### config.mk
export PLATFORM = asap7
export DESIGN_NAME = pci_mem_target
export DESIGN_NICKNAME = d
export VERILOG_FILES = /design/src/rtl/pci_mem_pkg.sv /design/src/rtl/sync_fifo.sv /design/src/rtl/pci_mem_target.sv
export SDC_FILE = /design/constraint.sdc
export NUM_CORES = 1
export LEC_CHECK = 0
export ABC_AREA = 1
export BUFFER_PORTS_ARGS = -buffer_cell BUFx2_ASAP7_75t_R
export CAP_MARGIN = 20
export CORE_MARGIN = 1.2
export CORE_UTILIZATION = 30
export CORNER = TC
export DETAILED_ROUTE_END_ITERATION = 8
export HOLD_SLACK_MARGIN = 8.0
export SYNTH_ARGS = -nofsm -noshare
export SYNTH_HDL_FRONTEND = slang
export SYNTH_HIERARCHICAL = 1
export SYNTH_MINIMUM_KEEP_SIZE = 0
export SYNTH_SLANG_ARGS = --single-unit
### constraint.sdc
# times in ps, capacitances in fF
create_clock -name clk -period 595 [get_ports clk]
set_input_delay 29.75 -clock clk [delete_from_list [all_inputs] [get_ports clk]]
set_output_delay 29.75 -clock clk [all_outputs]
set_load 3 [all_outputs]
### src/rtl/pci_mem_pkg.sv
// rtl/pci_mem_pkg.sv - shared constants for the PCI memory target front end
package pci_mem_pkg;

  // Default decoded window (log2 bytes) and the matching word-offset width
  localparam int WIN_BITS_DEF = 24;
  localparam int OFF_W_DEF    = WIN_BITS_DEF - 2;

  // Write-buffer entry fields: {offset, data, byte enables}
  localparam int DATA_W      = 32;
  localparam int BE_W        = 4;
  localparam int ENTRY_W_DEF = OFF_W_DEF + DATA_W + BE_W;

  // Target FSM encodings
  localparam logic [2:0] ST_IDLE   = 3'd0;
  localparam logic [2:0] ST_RETRY  = 3'd1;
  localparam logic [2:0] ST_WRITE  = 3'd2;
  localparam logic [2:0] ST_WDRAIN = 3'd3;
  localparam logic [2:0] ST_RREQ   = 3'd4;
  localparam logic [2:0] ST_RDATA  = 3'd5;
  localparam logic [2:0] ST_DONE   = 3'd6;

endpackage

### src/rtl/sync_fifo.sv
// rtl/sync_fifo.sv - single-clock FIFO with occupancy count, show-ahead head
module sync_fifo #(
  parameter int WIDTH = 58,
  parameter int DEPTH = 8
) (
  input  logic                     clk,
  input  logic                     rst,
  input  logic                     push,
  input  logic [WIDTH-1:0]         push_data,
  input  logic                     pop,
  output logic [WIDTH-1:0]         pop_data,
  output logic                     empty,
  output logic                     full,
  output logic [$clog2(DEPTH):0]   count
);

  localparam int AW = $clog2(DEPTH);
  localparam int CW = AW + 1;

  logic [WIDTH-1:0] mem [DEPTH];
  logic [AW-1:0]    wr_ptr;
  logic [AW-1:0]    rd_ptr;
  logic             do_push;
  logic             do_pop;

  // A push into a full FIFO is only honoured when the head leaves the same cycle
  assign do_pop   = pop && !empty;
  assign do_push  = push && (!full || do_pop);
  assign empty    = (count == '0);
  assign full     = (count == CW'(DEPTH));
  assign pop_data = mem[rd_ptr];

  // Pointer and occupancy bookkeeping; reset empties the buffer
  always_ff @(posedge clk or negedge rst) begin
    if (!rst) begin
      wr_ptr <= '0;
      rd_ptr <= '0;
      count  <= '0;
    end else begin
      if (do_push) wr_ptr <= wr_ptr + AW'(1);
      if (do_pop)  rd_ptr <= rd_ptr + AW'(1);
      count <= count + CW'(do_push) - CW'(do_pop);
    end
  end

  // Storage array, written only on an accepted push
  always_ff @(posedge clk) begin
    if (do_push) mem[wr_ptr] <= push_data;
  end

endmodule

### src/rtl/pci_mem_target.sv
// rtl/pci_mem_target.sv - PCI target burst to word-addressed DDR request bridge
module pci_mem_target
  import pci_mem_pkg::*;
#(
  parameter int FIFO_DEPTH = 8,
  parameter int WIN_BITS   = WIN_BITS_DEF,
  parameter int RD_TIMEOUT = 16
) (
  input  logic        clk,
  input  logic        rst,
  input  logic        base_hit,
  input  logic [31:0] addr,
  input  logic [31:0] adio_out,
  input  logic [3:0]  s_cbe,
  input  logic        s_wrdn,
  input  logic        s_data,
  input  logic        s_data_vld,
  output logic [31:0] adio_in,
  output logic        s_ready,
  output logic        s_term,
  output logic        s_abort,
  output logic [31:0] ddr_addr,
  output logic [31:0] ddr_wdata,
  output logic [3:0]  ddr_wbe,
  output logic        ddr_wr_valid,
  output logic        ddr_write,
  output logic        ddr_hit,
  output logic        ddr_hit_early,
  output logic        ddr_done,
  input  logic        ddr_not_ready,
  input  logic        ddr_wait,
  input  logic [31:0] ddr_rdata,
  input  logic        ddr_rdata_vld
);

  localparam int OFF_W = WIN_BITS - 2;
  localparam int ENT_W = OFF_W + DATA_W + BE_W;
  localparam int CNT_W = $clog2(FIFO_DEPTH) + 1;
  localparam int TMO_W = $clog2(RD_TIMEOUT + 1);

  logic [2:0]        state;
  logic [OFF_W-1:0]  off;
  logic [TMO_W-1:0]  tmo_cnt;
  logic              s_data_q;
  logic              s_data_fall;
  logic              wr_phase;
  logic              rd_phase;

  logic              push;
  logic              pop;
  logic              fifo_empty;
  logic              fifo_full;
  logic [CNT_W-1:0]  fifo_count;
  logic [CNT_W-1:0]  count_next;
  logic [ENT_W-1:0]  head;
  logic [OFF_W-1:0]  head_off;
  logic [DATA_W-1:0] head_data;
  logic [BE_W-1:0]   head_be;
  logic [OFF_W-1:0]  addr_word;
  logic              addr_unused;

  assign addr_unused = ^{addr[1:0], addr[31:WIN_BITS]};

  assign wr_phase    = (state == ST_WRITE) || (state == ST_WDRAIN);
  assign rd_phase    = (state == ST_RREQ)  || (state == ST_RDATA);
  assign s_data_fall = s_data_q && !s_data;

  // Write beats enter the buffer only while the burst is live; the head drains whenever DDR accepts
  assign push       = (state == ST_WRITE) && s_data_vld && (!fifo_full || pop);
  assign pop        = wr_phase && !fifo_empty && !ddr_wait;
  assign count_next = fifo_count + CNT_W'(push) - CNT_W'(pop);

  sync_fifo #(
    .WIDTH (ENT_W),
    .DEPTH (FIFO_DEPTH)
  ) u_wr_fifo (
    .clk       (clk),
    .rst       (rst),
    .push      (push),
    .push_data ({off, adio_out, ~s_cbe}),
    .pop       (pop),
    .pop_data  (head),
    .empty     (fifo_empty),
    .full      (fifo_full),
    .count     (fifo_count)
  );

  assign {head_off, head_data, head_be} = head;

  // DDR side: write beats carry the buffered offset, reads carry the live offset
  assign addr_word     = pop ? head_off : (rd_phase ? off : '0);
  assign ddr_addr      = 32'({addr_word, 2'b00});
  assign ddr_wdata     = pop ? head_data : '0;
  assign ddr_wbe       = pop ? head_be : '0;
  assign ddr_wr_valid  = pop;
  assign ddr_write     = wr_phase;
  assign ddr_hit       = wr_phase || rd_phase;
  assign ddr_done      = (state == ST_DONE);
  assign s_abort       = 1'b0;

  // Delayed s_data for detecting the end of the data phases
  always_ff @(posedge clk or negedge rst) begin
    if (!rst) s_data_q <= 1'b0;
    else      s_data_q <= s_data;
  end

  // Target FSM with registered PCI handshake outputs
  always_ff @(posedge clk or negedge rst) begin
    if (!rst) begin
      state         <= ST_IDLE;
      off           <= '0;
      tmo_cnt       <= '0;
      s_ready       <= 1'b0;
      s_term        <= 1'b0;
      adio_in       <= '0;
      ddr_hit_early <= 1'b0;
    end else begin
      ddr_hit_early <= 1'b0;
      case (state)
        ST_IDLE: begin
          if (base_hit) begin
            if (ddr_not_ready) begin
              state   <= ST_RETRY;
              s_term  <= 1'b1;
              s_ready <= 1'b0;
            end else begin
              off           <= addr[WIN_BITS-1:2];
              tmo_cnt       <= '0;
              ddr_hit_early <= 1'b1;
              if (s_wrdn) begin
                state   <= ST_WRITE;
                s_ready <= 1'b1;
              end else begin
                state <= ST_RREQ;
              end
            end
          end
        end
        ST_RETRY: begin
          if (s_data_fall) begin
            state  <= ST_IDLE;
            s_term <= 1'b0;
          end
        end
        ST_WRITE: begin
          if (push) off <= off + OFF_W'(1);
          // Keep two free slots so a beat already in flight can always land
          if (s_data_fall) begin
            state   <= ST_WDRAIN;
            s_ready <= 1'b0;
          end else begin
            s_ready <= (count_next <= CNT_W'(FIFO_DEPTH - 2));
          end
        end
        ST_WDRAIN: begin
          if (fifo_empty) state <= ST_DONE;
        end
        ST_RREQ: begin
          // Once disconnect is signalled, late read data is ignored
          if (s_data_fall) begin
            state   <= ST_DONE;
            s_ready <= 1'b0;
          end else if (!s_term) begin
            if (ddr_rdata_vld) begin
              adio_in <= ddr_rdata;
              s_ready <= 1'b1;
              tmo_cnt <= '0;
              state   <= ST_RDATA;
            end else if (tmo_cnt == TMO_W'(RD_TIMEOUT - 1)) begin
              s_term  <= 1'b1;
              s_ready <= 1'b0;
            end else begin
              tmo_cnt <= tmo_cnt + TMO_W'(1);
            end
          end
        end
        ST_RDATA: begin
          if (s_data_fall) begin
            state   <= ST_DONE;
            s_ready <= 1'b0;
          end else if (s_data_vld) begin
            off     <= off + OFF_W'(1);
            s_ready <= 1'b0;
            state   <= ST_RREQ;
          end
        end
        ST_DONE: begin
          state   <= ST_IDLE;
          s_term  <= 1'b0;
          s_ready <= 1'b0;
          tmo_cnt <= '0;
        end
        default: state <= ST_IDLE;
      endcase
    end
  end

endmodule

==> results of run 1 <==
## synth_stat cells, drive strengths merged
| cell type | n |
|---|---|
| AND2 | 16 |
| AO221 | 90 |
| OA21 | 218 |
| DFFASRHQN | 76 |
| XOR2 | 19 |
| NAND3 | 10 |
| FA | 1 |
| NAND2 | 544 |
| AO21 | 88 |
| AOI221 | 1 |
| INV | 612 |
| TIELO | 1 |
| NOR2 | 74 |
| AOI21 | 25 |
| AND3 | 53 |
| OR3 | 21 |
| OA22 | 45 |
| DFFHQN | 464 |
| OA211 | 14 |
| OR4 | 2 |
| BUF | 221 |
| NOR3 | 4 |
| OAI21 | 522 |
| XNOR2 | 1 |
| AO32 | 22 |
| TIEHI | 2 |
| AO22 | 14 |
| OR2 | 1 |
## where the power goes
part	internal, mW	switching [mW]
clock	0.467	0.402
sequential	1.80	0.177
combinational	1.14	1.54
## worst min-delay path: stages
cell	delay [ps]
BUFx2	15
BUFx2	17
BUFx2	18
INVx1	37
OAI21x1	15
## final timing paths
check / startpoint / end / slack, ps
setup / recovery: state[2] / u_wr_fifo/mem[7][6] / 54
hold / removal: adio_out[28] / u_wr_fifo/mem[4][32] / 13
max in group asynchronous: rst / adio_in[5] / 518
setup reg to reg: state[2] / u_wr_fifo/mem[7][6] / 54
min in group asynchronous: rst / adio_in[30] / 26
hold reg to reg: tmo_cnt[2] / tmo_cnt[2] / 56
## sequential cells by signal, summed over array words and instances (netlist names)
name / flops
state: 3
tmo_cnt: 5
s_term: 1
off: 22
adio_in: 32
ddr_hit_early: 1
u_wr_fifo/rd_ptr: 3
u_wr_fifo/count: 4
u_wr_fifo/mem: 464
s_data_q: 1
u_wr_fifo/wr_ptr: 3
s_ready: 1
## stage by stage
step | power (mW) | setup slack (ps) | hold WS (ps)
floorplan | 4.24 | 164 | 8.59
global placement | 4.57 | 94.0 | 37.1
detailed placement | 4.58 | 87.2 | 37.2
CTS | 5.54 | 60.7 | 8.06
global route | 5.73 | 24.6 | 8.32
finish | 5.53 | 53.6 | 13.3
## cell type report
class	count	area, um2
tie	87	3.81
sequential	540	164
inverter	612	27.0
clock inverter	11	1.46
timing repair buffer	635	48.0
tap	336	9.80
multi-input combinational	1785	189
fill	6077	863
clock buffer	45	12.8
## cell families (layout without fill, tap and decap cells)
group                      Yosys count  count (layout)
AOI/OAI and AO/OA                 1039            1039
xor gates and xnor gates            20              20
adders and majority gates            1               1
buffers and inverters              833            1303
DFF                                540             540
other                                3              87
and+or+nand+nor                    725             725
## routing by layer
layer | GRT usage | vias up
M7 | 0 | -
M6 | 0 | 0
M5 | 0.0154 | 0
M4 | 0.00984 | 227
M3 | 0.148 | 1050
M2 | 0.166 | 15600
M1 | - | 11100
==> flow_summary.json, run 1 <==
{
  "synthSimpleGateAreaFrac": 0.164,
  "vias": 27900,
  "cellPowerDensity_mw_per_mm2": 12100,
  "yosysWarnings": 33,
  "cts.sinks": 540,
  "die_x_um": 38.9,
  "m3_length_um": 4470,
  "mostFrequentLayoutCells": "604 x INVx1, 603 x BUFx2, 536 x NAND2x1",
  "synth_compound_area_frac": 0.299,
  "worstMarginPinSlew_ps": 288,
  "crit_path_max_incr_delay_ps": 92,
  "hp-class": "input port to flip-flop",
  "n_antenna_cell": 0,
  "finalCriticalPeriod_ps": 541,
  "ant_nets": 0,
  "dieArea_mm2": 0.00151,
  "startpoint_type": "flip-flop",
  "synthAdderAreaFrac": 0.000511,
  "dr.pass1.iters": 4,
  "wl_m2_um": 3780,
  "endpoint_kind": "flip-flop",
  "coreArea_mm2": 0.00132,
  "clock_path_buffers": 3,
  "post-cts-setup-buffers": 0,
  "synth_seq_area_share": 0.411,
  "post_dp_cell_area_um2": 412,
  "critPathSlowestCell": "DFFASRHQNx1",
  "grt_pass1_vias": 25700,
  "status": "finished clean",
  "yosys.area.top_type": "DFFHQNx1",
  "gp_congestion": 0.536,
  "layout-drive-gt1-share": 0.277,
  "grt_overflow": 0,
  "layout_commonest_cell": "INVx1",
  "cts_root_buffer": "BUFx8",
  "die_h_um": 38.9,
  "ios": 217,
  "grt_pass1_wl_um": 13800,
  "first_iter_violations": 567,
  "routedWlPerCell_um": 2.24,
  "crit_cells": 13,
  "ys_seq_elements": 540,
  "grtUsageTotal": 0.0701,
  "cp.arrival_ps": 629,
  "design_area_um2": 456,
  "ys_types": 39,
  "crit_fanout": 54,
  "clock.fmax_ghz": 1.85,
  "viasPerCell": 6.89,
  "postLayoutCoreUtil": 0.345,
  "hold_viol_final": 0,
  "top_layer_used": "M5",
  "fin_cells": 4051,
  "worstSkewPairLatency_ps": 104,
  "fin_nets": 3801,
  "slew_headroom": 0.0995,
  "cts_tree": "done",
  "htreeDepth": 1,
  "power.leakage_nw": 388,
  "r2r_cells": 13,
  "worstPathCellList": "INVx2, NOR2x1, NAND2x1, INVx1, INVx1, AOI21x1, NAND2x2, NOR2x2, NAND2x2, BUFx6f, NAND2x1, OAI21x1, BUFx2",
  "wl_m4_um": 517,
  "port_buffers": 195,
  "setup_viol": 0,
  "skew_ps": 11.2,
  "cp_top_family": "simple AND/OR/NAND/NOR gates",
  "rows": 134,
  "critPathKind": "flip-flop to flip-flop",
  "drv_slew": 0,
  "drc": 0,
  "yosys-top-cells-area": "DFFHQNx1 34%, OAI21x1 15%, NAND2x1 12%",
  "place_hpwl_um": 5090,
  "setup_tns_ps": 0,
  "ir_drop_mv": 3.63,
  "grt_max_degree": 117,
  "synth_top_cell_area_share": 0.339,
  "wirelength_um": 9060,
  "hold_depth": 5,
  "rsz0062_at_grt": "no",
  "cts_hold_buf": 406,
  "clk_pin_slew_worst_paths_ps": 19,
  "cts_repair_resize_count": 0,
  "post-place-cells": 3589,
  "synth_area_um2": 400,
  "numCtsBuffers": 30,
  "syn_area_per_cell_um2": 0.126,
  "crit_buf_inv": 5,
  "required_ps": 683,
  "areaGrowthSynthToFinish_pct": 14.0,
  "syn_inst": 3161,
  "fin_crit_sh": 0.910,
  "max_cap_violations": 0,
  "synth_comb_area_leader": "compound AO/OA/AOI/OAI gates",
  "start_util": 0.303,
  "synthXorXnorAreaFrac": 0.00803
}
(Power assumes the default switching activity.)
==> inputs of run 2 (changes only) <==
--- a/config.mk
+++ b/config.mk
@@ -5,7 +5,6 @@
 export SDC_FILE = /design/constraint.sdc
 export NUM_CORES = 1
 export LEC_CHECK = 0
-export ABC_AREA = 1
 export BUFFER_PORTS_ARGS = -buffer_cell BUFx2_ASAP7_75t_R
 export CAP_MARGIN = 20
 export CORE_MARGIN = 1.2
==> run 2 against run 1 <==
  * Clock skew is 0.055 ps lower
  * Non-clock buffer count is 56 higher
  * Clock power is 9.0% lower
  * Sequential share of layout area is 0.37 points higher
  * Synthesized area is 0.54% lower
  * Flip-flop and latch count stayed put
  * Clock-buffer cell count is 2 higher
  * Synthesized cell count is 3.4% higher
  * First-iteration DRC count is 49% higher
  * Critical path depth is 6 lower
  * Cell count is 2.4% higher
  * Total power is 2.6% higher
==> flow_summary.json, run 2 <==
{
  "setup_tns_ps": 0,
  "grt_pass1_wl_um": 15500,
  "htreeDepth": 1,
  "regToRegSetupSlack_ps": 33,
  "syn_area_per_cell_um2": 0.122,
  "routedWlPerCell_um": 2.52,
  "synth_seq_area_share": 0.413,
  "r2r-start": "u_wr_fifo/count[0]",
  "yosysWarnings": 33,
  "finalCriticalPeriod_ps": 572,
  "synthArstFlopShare": 0.141,
  "ys_seq_elements": 540,
  "die_x_um": 38.8,
  "grt_overflow": 0,
  "ant_nets": 0,
  "worstMarginPinSlew_ps": 285,
  "synthAdderAreaFrac": 0.000514,
  "crit_end": "ddr_wdata[18]",
  "grt_pass1_vias": 27400,
  "viasPerCell": 7.52,
  "synth_comb_area_leader": "compound AO/OA/AOI/OAI gates",
  "layout_commonest_cell": "BUFx2",
  "endpoint_kind": "output port",
  "cts_tree": "done",
  "ios": 217,
  "crit_fanout": 123,
  "skew_ps": 11.2,
  "crit_start": "u_wr_fifo/rd_ptr[1]",
  "synth_top_cell_area_share": 0.340,
  "fin_nets": 3901,
  "synthSimpleGateAreaFrac": 0.186,
  "wirelength_um": 10400,
  "clk_pin_slew_worst_paths_ps": 18,
  "status": "finished clean",
  "rows": 134,
  "grtUsageTotal": 0.0794,
  "cts_root_buffer": "BUFx8",
  "hp-class": "input port to flip-flop",
  "hold_viol_final": 0,
  "yosys.area.top_type": "DFFHQNx1",
  "cellPowerDensity_mw_per_mm2": 12600,
  "dieArea_mm2": 0.00151,
  "fin_crit_sh": 0.961,
  "post_dp_cell_area_um2": 406,
  "power.leakage_nw": 392,
  "largest-register": "u_wr_fifo/mem",
  "grt_max_degree": 140,
  "coreArea_mm2": 0.00131,
  "clock.fmax_ghz": 1.75,
  "worstSkewPairLatency_ps": 107,
  "numCtsBuffers": 29,
  "gp_congestion": 0.533,
  "drc": 0,
  "cts.sinks": 540,
  "setup_viol": 0,
  "clock_path_buffers": 3,
  "r2r_cells": 9,
  "first_iter_violations": 843,
  "cp.arrival_ps": 542,
  "syn_inst": 3270,
  "startpoint_type": "flip-flop",
  "layout-drive-gt1-share": 0.331,
  "yosysMostFrequentCell": "INVx1",
  "die_h_um": 38.8,
  "max_cap_violations": 0,
  "slew_headroom": 0.110,
  "largest_register_ffs": 464,
  "n_antenna_cell": 0,
  "synthXorXnorAreaFrac": 0.00282,
  "ir_drop_mv": 3.84,
  "rsz0062_at_grt": "no",
  "synth_area_um2": 397,
  "critPathKind": "flip-flop to output port",
  "required_ps": 565,
  "synth_common_cells": "499 x INVx1, 484 x AO21x1, 464 x DFFHQNx1",
  "yosys-top-cells-area": "DFFHQNx1 34%, AO21x1 11%, DFFASRHQNx1 7.2%",
  "worstReg2RegEnd": "u_wr_fifo/mem[7][12]",
  "dr.pass1.iters": 4,
  "drv_slew": 0,
  "reg_top3": "u_wr_fifo/mem x464, adio_in x32, off x22",
  "place_hpwl_um": 5660,
  "ys_types": 40,
  "n_fill_cell": 6197,
  "areaGrowthSynthToFinish_pct": 13.4,
  "vias": 31200,
  "mostFrequentLayoutCells": "646 x BUFx2, 495 x INVx1, 484 x AO21x1",
  "start_util": 0.302,
  "port_buffers": 195,
  "synth_flop_cell": "DFFHQNx1",
  "design_area_um2": 451,
  "synth_compound_area_frac": 0.279
}
## run 2: critical path, stage by stage (launching register included)
cell	delay, ps
DFFASRHQNx1	70
BUFx4f	40
BUFx10	46
OA211x2	103
OR3x1	31
OA21x2	18
AND2x2	20
BUFx2	24
## run 2: power by group
| group | internal [mW] | total, mW | switching, mW |
|---|---|---|---|
| clock network | 0.395 | 0.791 | 0.395 |
| logic | 1.39 | 2.66 | 1.28 |
| registers | 1.92 | 2.22 | 0.295 |
## run 2: layout make-up
cell class	count	area [um2]	share of cell area
timing repair buffer	691	52.5	0.116
clock inverter	7	1.05	0.00233
clock buffer	47	11.2	0.0248
multi-input combinational	1941	186	0.413
tap	336	9.80	0.0217
inverter	501	22.0	0.0488
sequential	540	164	0.364
tie	87	3.81	0.00844
## run 2: repair_timing
item | CTS | global route
gates resized for setup | 0 | 2
setup buffers | 0 | 1
hold buffers | 445 | 1
endpoints found under the hold margin | 393 | 2
endpoints found under the setup margin | 0 | 16
## run 2: how the worst min path moves through the flow
stage	endpoint	cells after the start	slack (ps)	start
2_1_floorplan	adio_in[0]	0	9	rst
3_3_place_gp	s_data_q	1	39	s_data
3_5_place_dp	s_data_q	1	40	s_data
4_1_cts	off[5]	6	8	addr[7]
5_1_grt	off[5]	6	10	addr[7]
6_report	u_wr_fifo/mem[6][14]	5	14	adio_out[10]
## run 2: logic make-up after synthesis
group	count (synthesis)
other cells	3
flops	540
compound gates	1099
buf+inv	786
simple gates	834
fa+ha+maj	1
xor+xnor	7
## run 2: metal layers
layer | wire length, um | global-route usage | part of all wire
M2 | 4370 | 0.201 | 0.42
M3 | 4870 | 0.156 | 0.47
M4 | 993 | 0.0178 | 0.095
M5 | 207 | 0.0111 | 0.020
M6 | 0 | 0 | 0
M7 | 0 | 0 | 0
## run 2: through the flow
| step | total power, mW | std cells | util | worst slack (ps) | hold slack (ps) |
|---|---|---|---|---|---|
| 6_report | 5.67 | 4150 | 0.343 | 23.0 | 13.6 |
| 5_1_grt | 5.86 | 4150 | 0.343 | 8.34 | 10.2 |
| 4_1_cts | 5.66 | 4148 | 0.343 | 26.7 | 8.28 |
| 3_5_place_dp | 4.74 | 3649 | 0.309 | 31.5 | 39.6 |
| 3_3_place_gp | 4.73 | 3649 | 0.309 | 41.1 | 39.5 |
| 2_1_floorplan | 4.42 | 3354 | - | 142 | 8.59 |
==> inputs of run 3 (changes only) <==
--- a/config.mk
+++ b/config.mk
@@ -10,6 +10,7 @@
 export CORE_MARGIN = 1.2
 export CORE_UTILIZATION = 30
 export CORNER = TC
+export CTS_BUF_LIST = BUFx8_ASAP7_75t_R
 export DETAILED_ROUTE_END_ITERATION = 8
 export HOLD_SLACK_MARGIN = 8.0
 export SYNTH_ARGS = -nofsm -noshare
==> run 3 against run 2 <==
  * The flow now finishes with violations (slew limit)
  * Critical path depth stayed put
  * Setup slack worse by 9.0 ps
  * Combinational power is 2% lower
  * Design area is 1.0% lower
  * Via count is 0.76% lower
  * Hold slack better by 1.3 ps
  * Clock power is 6.7% higher
  * Critical path type unchanged
  * Critical endpoint is now ddr_wdata[12]
  * Largest power group unchanged
==> flow_summary.json, run 3 (same netlist as run 2, synthesis figures left out) <==
{
  "status": "finished, violations left",
  "violations": "slew limit",
  "cellPowerDensity_mw_per_mm2": 12700,
  "cts_repair_resize_count": 0,
  "largest-register": "u_wr_fifo/mem",
  "routedWlPerCell_um": 2.53,
  "cp.arrival_ps": 551,
  "post_dp_cell_area_um2": 406,
  "startpoint_type": "flip-flop",
  "ir_drop_mv": 3.77,
  "design_area_um2": 446,
  "gp_congestion": 0.533,
  "cts_tree": "done",
  "htreeDepth": 3,
  "worstPathCellList": "BUFx3, BUFx10, OA211x2, OR3x1, OA21x2, AND2x2, BUFx2",
  "crit_start": "u_wr_fifo/rd_ptr[1]",
  "vias": 31000,
  "worstSkewPairLatency_ps": 93,
  "start_util": 0.302,
  "port_buffers": 195,
  "mostFrequentLayoutCells": "542 x BUFx2, 515 x INVx1, 484 x AO21x1",
  "cts.sinks": 540,
  "layout_commonest_cell": "BUFx2",
  "clk_pin_slew_worst_paths_ps": 17,
  "ant_nets": 0,
  "power.leakage_nw": 387,
  "ios": 217,
  "n_antenna_cell": 0,
  "place_hpwl_um": 5660,
  "required_ps": 565,
  "die_x_um": 38.8,
  "rsz0062_at_grt": "no",
  "die_h_um": 38.8,
  "finalCriticalPeriod_ps": 581,
  "rows": 134,
  "endpoint_kind": "output port",
  "max_cap_violations": 0,
  "r2r_cells": 9,
  "largest_register_ffs": 464,
  "slew_headroom": -0.0102,
  "coreArea_mm2": 0.00131,
  "setup_viol": 0,
  "crit_fanout": 123,
  "reg_top3": "u_wr_fifo/mem x464, adio_in x32, off x22",
  "fin_nets": 3838,
  "skew_ps": 6.71,
  "layout-drive-gt1-share": 0.317,
  "grt_pass1_vias": 27100,
  "numCtsBuffers": 66,
  "viasPerCell": 7.55,
  "dp_slack_ps": 31.5,
  "cts_root_buffer": "BUFx8",
  "worst_slack_ps": 13.9,
  "first_iter_violations": 774,
  "r2r-start": "u_wr_fifo/count[0]",
  "grt_overflow": 0,
  "hold_viol_final": 0,
  "fin_crit_sh": 0.977,
  "clock_path_buffers": 3,
  "critPathSlowestCell": "OA211x2",
  "grt_max_degree": 140,
  "critPathKind": "flip-flop to output port",
  "grtUsageTotal": 0.0794,
  "total_power_mw": 5.68,
  "dr.pass1.iters": 4,
  "wirelength_um": 10400,
  "drc": 0,
  "drv_slew": 16,
  "worstReg2RegEnd": "u_wr_fifo/mem[7][13]",
  "areaGrowthSynthToFinish_pct": 12.2,
  "crit_path_max_incr_delay_ps": 100,
  "grt_pass1_wl_um": 15400,
  "setup_tns_ps": 0,
  "dieArea_mm2": 0.00151,
  "regToRegSetupSlack_ps": 21,
  "clock.fmax_ghz": 1.72,
  "postLayoutCoreUtil": 0.339,
  "worstMarginPinSlew_ps": 323,
  "hp-class": "input port to async pin"
}
-- run 3: cell count changes in the layout (fill, tap and decap cells not counted), moves of 2 or more --
| cell | before | now |
|---|---|---|
| BUFx16f | 26 | 0 |
| BUFx8 | 3 | 78 |
| INVx5 | 2 | 0 |
| BUFx4f | 8 | 0 |
| BUFx10 | 10 | 5 |
| BUFx2 | 646 | 542 |
| INVx1 | 495 | 515 |
| INVx3 | 2 | 4 |
-- run 3: final cells by class --
cell class                 instances  area, um2
fill                            6197        869
multi-input combinational       1941        186
sequential                       540        164
timing repair buffer             591       45.1
inverter                         501       22.0
clock buffer                      78       13.6
tap                              336       9.80
tie                               87       3.81
clock inverter                    25       1.22
-- run 3: stage by stage --
stage	instances	hold WS, ps
after global placement	3649	39.5
after global routing	4099	12.2
after CTS	4099	8.68
after detailed placement	3649	39.6
final	4099	14.9
after floorplan	3354	8.59
-- run 3: layer usage --
layer | vias up | wire length [um] | GRT usage
M1 | 11800 | - | -
M2 | 17100 | 4390 | 0.200
M3 | 1843 | 4780 | 0.152
M4 | 208 | 971 | 0.0202
M5 | 0 | 246 | 0.0152
M6 | 0 | 0 | 0
M7 | - | 0 | 0
-- run 3: power breakdown --
| group | switching [mW] | internal (mW) |
|---|---|---|
| Combinational | 1.26 | 1.35 |
| Sequential | 0.295 | 1.93 |
| Clock | 0.392 | 0.451 |
-- run 3: worst max-delay path by stage --
| stage | to | slack [ps] |
|---|---|---|
| 5_1_grt | u_wr_fifo/mem[7][13] | 2 |
| 6_report | ddr_wdata[12] | 14 |
| 3_3_place_gp | u_wr_fifo/mem[7][11] | 41 |
| 4_1_cts | u_wr_fifo/mem[7][13] | 30 |
| 2_1_floorplan | u_wr_fifo/mem[0][54] | 142 |
| 3_5_place_dp | u_wr_fifo/mem[7][11] | 32 |
-- run 3: repair_timing --
item	4_1_cts	5_1_grt
hold endpoints to repair	387	0
hold buffers	347	0
setup endpoints to repair	0	3
setup buffers	0	0
-- run 3: worst max-delay path: cells and delay by family, from the launching register on --
family / cells / cell delay [ps]
buf+inv: 3 / 122
flops: 1 / 78
simple gates: 2 / 52
compound gates: 2 / 119
